## config.mk

```make
export PLATFORM = asap7
export DESIGN_NAME = reg_file_scoreboard
export DESIGN_NICKNAME = d
export VERILOG_FILES = /design/src/rtl/reg_file_scoreboard.sv
export SDC_FILE = /design/constraint.sdc
export NUM_CORES = 2
export LEC_CHECK = 0
export ABC_CLOCK_PERIOD_IN_PS = 607
export BUFFER_PORTS_ARGS = -buffer_cell BUFx2_ASAP7_75t_R
export CAP_MARGIN = 40
export CELL_PAD_IN_SITES_DETAIL_PLACEMENT = 0
export CELL_PAD_IN_SITES_GLOBAL_PLACEMENT = 1
export CORE_MARGIN = 1
export CORE_UTILIZATION = 55
export CORNER = BC
export CTS_BUF_LIST = BUFx2_ASAP7_75t_R
export DETAILED_ROUTE_END_ITERATION = 8
export PLACE_DENSITY = 0.95
export SKIP_LAST_GASP = 1
export SYNTH_ARGS = -nofsm -noshare
export SYNTH_HDL_FRONTEND = slang
export SYNTH_SLANG_ARGS = --single-unit
```

## constraint.sdc

```tcl
# times in ps, capacitances in fF
create_clock -name clk -period 607 [get_ports clk]
set_input_delay 121.4 -clock clk [delete_from_list [all_inputs] [get_ports clk]]
set_output_delay 121.4 -clock clk [all_outputs]
set_load 2 [all_outputs]
```

## src/rtl/reg_file_scoreboard.sv

```systemverilog
// Register-file stage: 32 x XLEN integer register file with a per-register
// busy scoreboard. It stalls decode on RAW/WAW hazards, registers operands
// toward execute over valid/ready, and accepts writeback from the last stage.
module reg_file_scoreboard #(
    parameter int XLEN   = 64,
    parameter int BYPASS = 1
) (
    input  logic            clk,
    input  logic            rst,
    input  logic            id_valid,
    output logic            id_ready,
    input  logic            ren,
    input  logic [4:0]      raddr1,
    input  logic [4:0]      raddr2,
    input  logic            rd_wen,
    input  logic [4:0]      rd,
    output logic            ex_valid,
    input  logic            ex_ready,
    output logic [XLEN-1:0] ex_rdata1,
    output logic [XLEN-1:0] ex_rdata2,
    output logic [4:0]      ex_rd,
    output logic            ex_rd_wen,
    input  logic            wb_en,
    input  logic [4:0]      wb_addr,
    input  logic [XLEN-1:0] wb_data,
    input  logic            flush,
    output logic [31:0]     busy_vec
);

    localparam logic BYP = (BYPASS != 0);

    logic [XLEN-1:0] regs [32];
    logic [31:0]     busy;
    logic [31:0]     busy_nxt;
    logic [XLEN-1:0] rdata1;
    logic [XLEN-1:0] rdata2;
    logic            wb_hit;
    logic            fwd1;
    logic            fwd2;
    logic            fwdd;
    logic            sbusy1;
    logic            sbusy2;
    logic            sbusyd;
    logic            rd_live;
    logic            hazard;
    logic            issue;

    // x0 writeback is dropped entirely
    assign wb_hit  = wb_en && (wb_addr != 5'd0);
    assign rd_live = rd_wen && (rd != 5'd0);

    // A same-cycle writeback to a busy source resolves the hazard only when
    // forwarding is enabled; otherwise the stall lasts until the busy bit clears.
    assign fwd1   = BYP && wb_hit && (wb_addr == raddr1);
    assign fwd2   = BYP && wb_hit && (wb_addr == raddr2);
    assign fwdd   = BYP && wb_hit && (wb_addr == rd);
    assign sbusy1 = busy[raddr1] && !fwd1;
    assign sbusy2 = busy[raddr2] && !fwd2;
    assign sbusyd = busy[rd] && !fwdd;

    // Both sources are checked whenever ren is set, even for one-source ops
    assign hazard   = (ren && (sbusy1 || sbusy2)) || (rd_live && sbusyd);
    assign id_ready = !hazard && !flush && (!ex_valid || ex_ready);
    assign issue    = id_valid && id_ready;
    assign busy_vec = busy;

    // Operand read with optional writeback forwarding; x0 and ren=0 read zero
    always_comb begin
        rdata1 = '0;
        rdata2 = '0;
        if (ren && (raddr1 != 5'd0))
            rdata1 = fwd1 ? wb_data : regs[raddr1];
        if (ren && (raddr2 != 5'd0))
            rdata2 = fwd2 ? wb_data : regs[raddr2];
    end

    // Scoreboard next state: writeback and flush clear, issue sets last so it wins
    always_comb begin
        busy_nxt = busy;
        if (wb_hit)
            busy_nxt[wb_addr] = 1'b0;
        if (flush && ex_valid && ex_rd_wen)
            busy_nxt[ex_rd] = 1'b0;
        if (issue && rd_live)
            busy_nxt[rd] = 1'b1;
        busy_nxt[0] = 1'b0;
    end

    // Register file array and writeback port
    always_ff @(posedge clk) begin
        if (rst) begin
            for (int i = 0; i < 32; i++)
                regs[i] <= '0;
        end else if (wb_hit) begin
            regs[wb_addr] <= wb_data;
        end
    end

    // Busy scoreboard register
    always_ff @(posedge clk) begin
        if (rst)
            busy <= '0;
        else
            busy <= busy_nxt;
    end

    // Operand register toward execute; payload holds when nothing issues
    always_ff @(posedge clk) begin
        if (rst) begin
            ex_valid  <= 1'b0;
            ex_rdata1 <= '0;
            ex_rdata2 <= '0;
            ex_rd     <= 5'd0;
            ex_rd_wen <= 1'b0;
        end else if (issue) begin
            ex_valid  <= 1'b1;
            ex_rdata1 <= rdata1;
            ex_rdata2 <= rdata2;
            ex_rd     <= rd;
            ex_rd_wen <= rd_live;
        end else if (ex_ready || flush) begin
            ex_valid  <= 1'b0;
        end
    end

endmodule

```

==> impl_results.md <==
- Status: complete, but fails checks
- Failing checks: max-slew violations
- Post-route setup TNS: 0 ps
- Slew Limit Headroom: -1.04
- Sequential area share after synthesis: 0.336
- Slew Viols, Final: 168
- CP max FO: 111
- Nets@finish: 14890
- Pin count of the biggest net entering global routing: ~150
- Reg clk slew, reported paths: 20 ps
- Port Buf Inserts: 258
- Clock Power Share: 0.310
- Clock Tree Buf Depth: 4
- First drt pass iteration count: 6
- Final count of hold timing violations: 0
- CTS Buf Count: 371
- First DRT Iteration DRCs: 5680
- Share of Yosys cell area claimed by the top area cell type: 0.336
- Total gr overflow: 0
- Logic pwr share: 0.176
- Pleak: between 1000 and 1500 nW
- Fmax: 1.69 GHz
- Synth Register Bits: 2150
- CTS resizes: 0
- Netlist Area Pre-Place: 0.00186 mm2
- Chip width: 60.2 um
- Root Driver: BUFx2
- CP Capture Type: flop
- Hold Slack: 24.5 ps
- Yosys warnings: 1
- Total track usage: 0.198
- Post-route ant nets: 0
- Die Y: 60.2 um
- Yosys cell types: 42
- Die Area: roughly 0.0036 mm2
- Worst VDD drop: 1.76 mV
- Sw Pwr: 3.28 mW
- Final period utilization: 0.973
- GP Congestion: 0.630
- Hpwl dp: approximately 36 mm
- Setup CP Type: in -> reg
- Synthesized net count: between 15000 and 20000
- Minimum clock period: roughly 590 ps
- First-pass GRT wire length: 86.9 mm
- Clock skew: 14.1 ps
- Synth area leaders: DFFHQNx1, OA211x2, NAND2x1
- Core ar.: between 0.003 and 0.004 mm2
- Internal Power: around 7.4 mW
- PwrDens: 5750 mW/mm2
- Area delta synth->final: -0.369%
- Cell Rows: 215
- Via count: 161144
- Hold-fix buffers at CTS: 0
- RSZ-0062 raised after global routing: no
- Max_cap viols: 0
- Setup Buffers After CTS: 0
- Post-Route WL: 63.2 mm
- TritonCTS clock tree: built
- Vias in the first global route: 131536
- Drt drc: 0
- CTS H-Tree Depth: 5
- Proportion of layout cells with a drive suffix above 1: 0.373
- Switch share: 0.307
- Starting density of the core: 0.552
- Clock latency on the worst-skew pair: 138 ps
- Critical path arrival: between 700 and 800 ps
- Diodes inserted: 0
- Hold Crit Class: in -> reg
- Vias per inst: 10.3
- Setup violations, final: 0
- Avg Cell Area, Syn: about 0.12 um2
- Clock sinks: 2150
- WP data required: 734 ps
- DR WL/cell: 4.03 um
- Boundary pin count: 260
- Worst setup SP type: primary input
- Synth area leader: DFFHQNx1
- Measured slew at the worst slew-check pin: 653 ps
- Part of the power in registers: 0.514
- Cells after Synth: 15624
layout make-up:
class	instances	area (um2)
fill	17750	1520
multi-input combinational	10120	1030
sequential	2150	627
timing repair buffer	664	68.6
inverter	1490	65.4
clock buffer	537	39.1
tap	647	18.9
clock inverter	82	4.99
tie	1	0.0437
metal layers:
layer,routed length (um),vias to the layer above,track usage
M1,-,53729,-
M2,17200,85981,0.422
M3,29500,18788,0.396
M4,12700,2506,0.0833
M5,3620,122,0.0672
M6,184,18,0.00332
M7,62,-,0.00161
worst paths after layout:
| path | startpoint | end | slack [ps] | cells past startpoint |
|---|---|---|---|---|
| worst max register to register | busy_vec[26] | ex_rdata2[36] | 214 | 9 |
| worst min-delay path | rd[4] | busy_vec[14] | 24 | 3 |
| worst min register to register | regs[3][35] | regs[3][35] | 46 | 2 |
| worst max-delay path | raddr2[0] | ex_rdata2[51] | 17 | 10 |
sequential cells by signal, indices dropped and copies added, names as in the netlist:
| name | flops |
|---|---|
| regs | 1984 |
| ex_rdata1 | 64 |
| ex_rdata2 | 64 |
| busy_vec | 31 |
| ex_rd | 5 |
| ex_rd_wen | 1 |
| ex_valid | 1 |
critical path, stage by stage:
cell	delay (ps)
BUFx8	16
INVx3	35
BUFx6f	33
AND2x2	133
OA211x2	57
OR4x1	29
OA221x2	25
OA21x2	18
OR3x1	21
OA21x2	14
logic make-up after synthesis:
family | Yosys count | synth area share
buf+inv | 3353 | 0.111
xor+xnor | 15 | 0.00129
compound gates | 6533 | 0.383
flops | 2150 | 0.336
other cells | 1 | 0.0000235
simple gates | 3572 | 0.169
stage by stage:
| step | util | std cells | cell area (um2) | setup slack, ps | power (mW) |
|---|---|---|---|---|---|
| after CTS | 0.550 | 15685 | 1860 | 71.3 | 10.5 |
| after global routing | 0.550 | 15691 | 1860 | 54.8 | 10.8 |
| after floorplan | - | 15624 | 1860 | 161 | 7.20 |
| final | 0.550 | 15691 | 1860 | 16.7 | 10.7 |
| after detailed placement | 0.537 | 15066 | 1810 | 64.6 | 7.49 |
| after global placement | 0.534 | 15040 | 1800 | 62.4 | 7.47 |
power groups by stage:
stage	clock network, mW	logic, mW	registers (mW)
floorplan	0	1.51	5.69
global placement	0	1.77	5.70
detailed placement	0	1.79	5.70
CTS	3.23	1.79	5.49
global route	3.43	1.89	5.49
finish	3.31	1.88	5.49
Yosys cell counts, drive strengths merged:
| library cell | number |
|---|---|
| NOR3 | 1 |
| AND4 | 12 |
| AO21 | 1769 |
| OA211 | 3377 |
| AO221 | 182 |
| OA221 | 7 |
| OR2 | 42 |
| AOI221 | 7 |
| AO33 | 28 |
| AOI21 | 8 |
| OA21 | 593 |
| BUF | 1863 |
| AO222 | 8 |
| INV | 1490 |
| OAI22 | 17 |
| TIELO | 1 |
| XOR2 | 13 |
| AO31 | 6 |
| OAI21 | 330 |
| AOI22 | 9 |
| OA22 | 13 |
| NAND2 | 2217 |
| NOR2 | 339 |
| AO22 | 143 |
| DFFHQN | 2150 |
| OR5 | 8 |
| NAND3 | 6 |
| OR4 | 132 |
| AO32 | 36 |
| OR3 | 485 |
| XNOR2 | 2 |
| AND2 | 185 |
| AND3 | 144 |
| AND5 | 1 |
placed cells by master (no fill, tap or decap), types with 9 or more instances in the layout:
master    count
AND2x2      181
AND3x1      138
AO21x1     1768
AO221x1     182
AO22x1      143
AO32x1       35
AO33x2       28
AOI22x1       9
BUFx16f      31
BUFx2       789
BUFx3       263
BUFx6f      112
DFFHQNx1   2150
INVx1      1479
INVx2        78
INVx3        10
NAND2x1    2192
NAND2x2      25
NOR2x1      335
OA211x2    3377
OA21x2      593
OA22x2       13
OAI21x1     330
OAI22x1      17
OR2x2        42
OR3x1       481
OR4x1       131
XOR2x2       13
(Power assumes the default switching activity.)
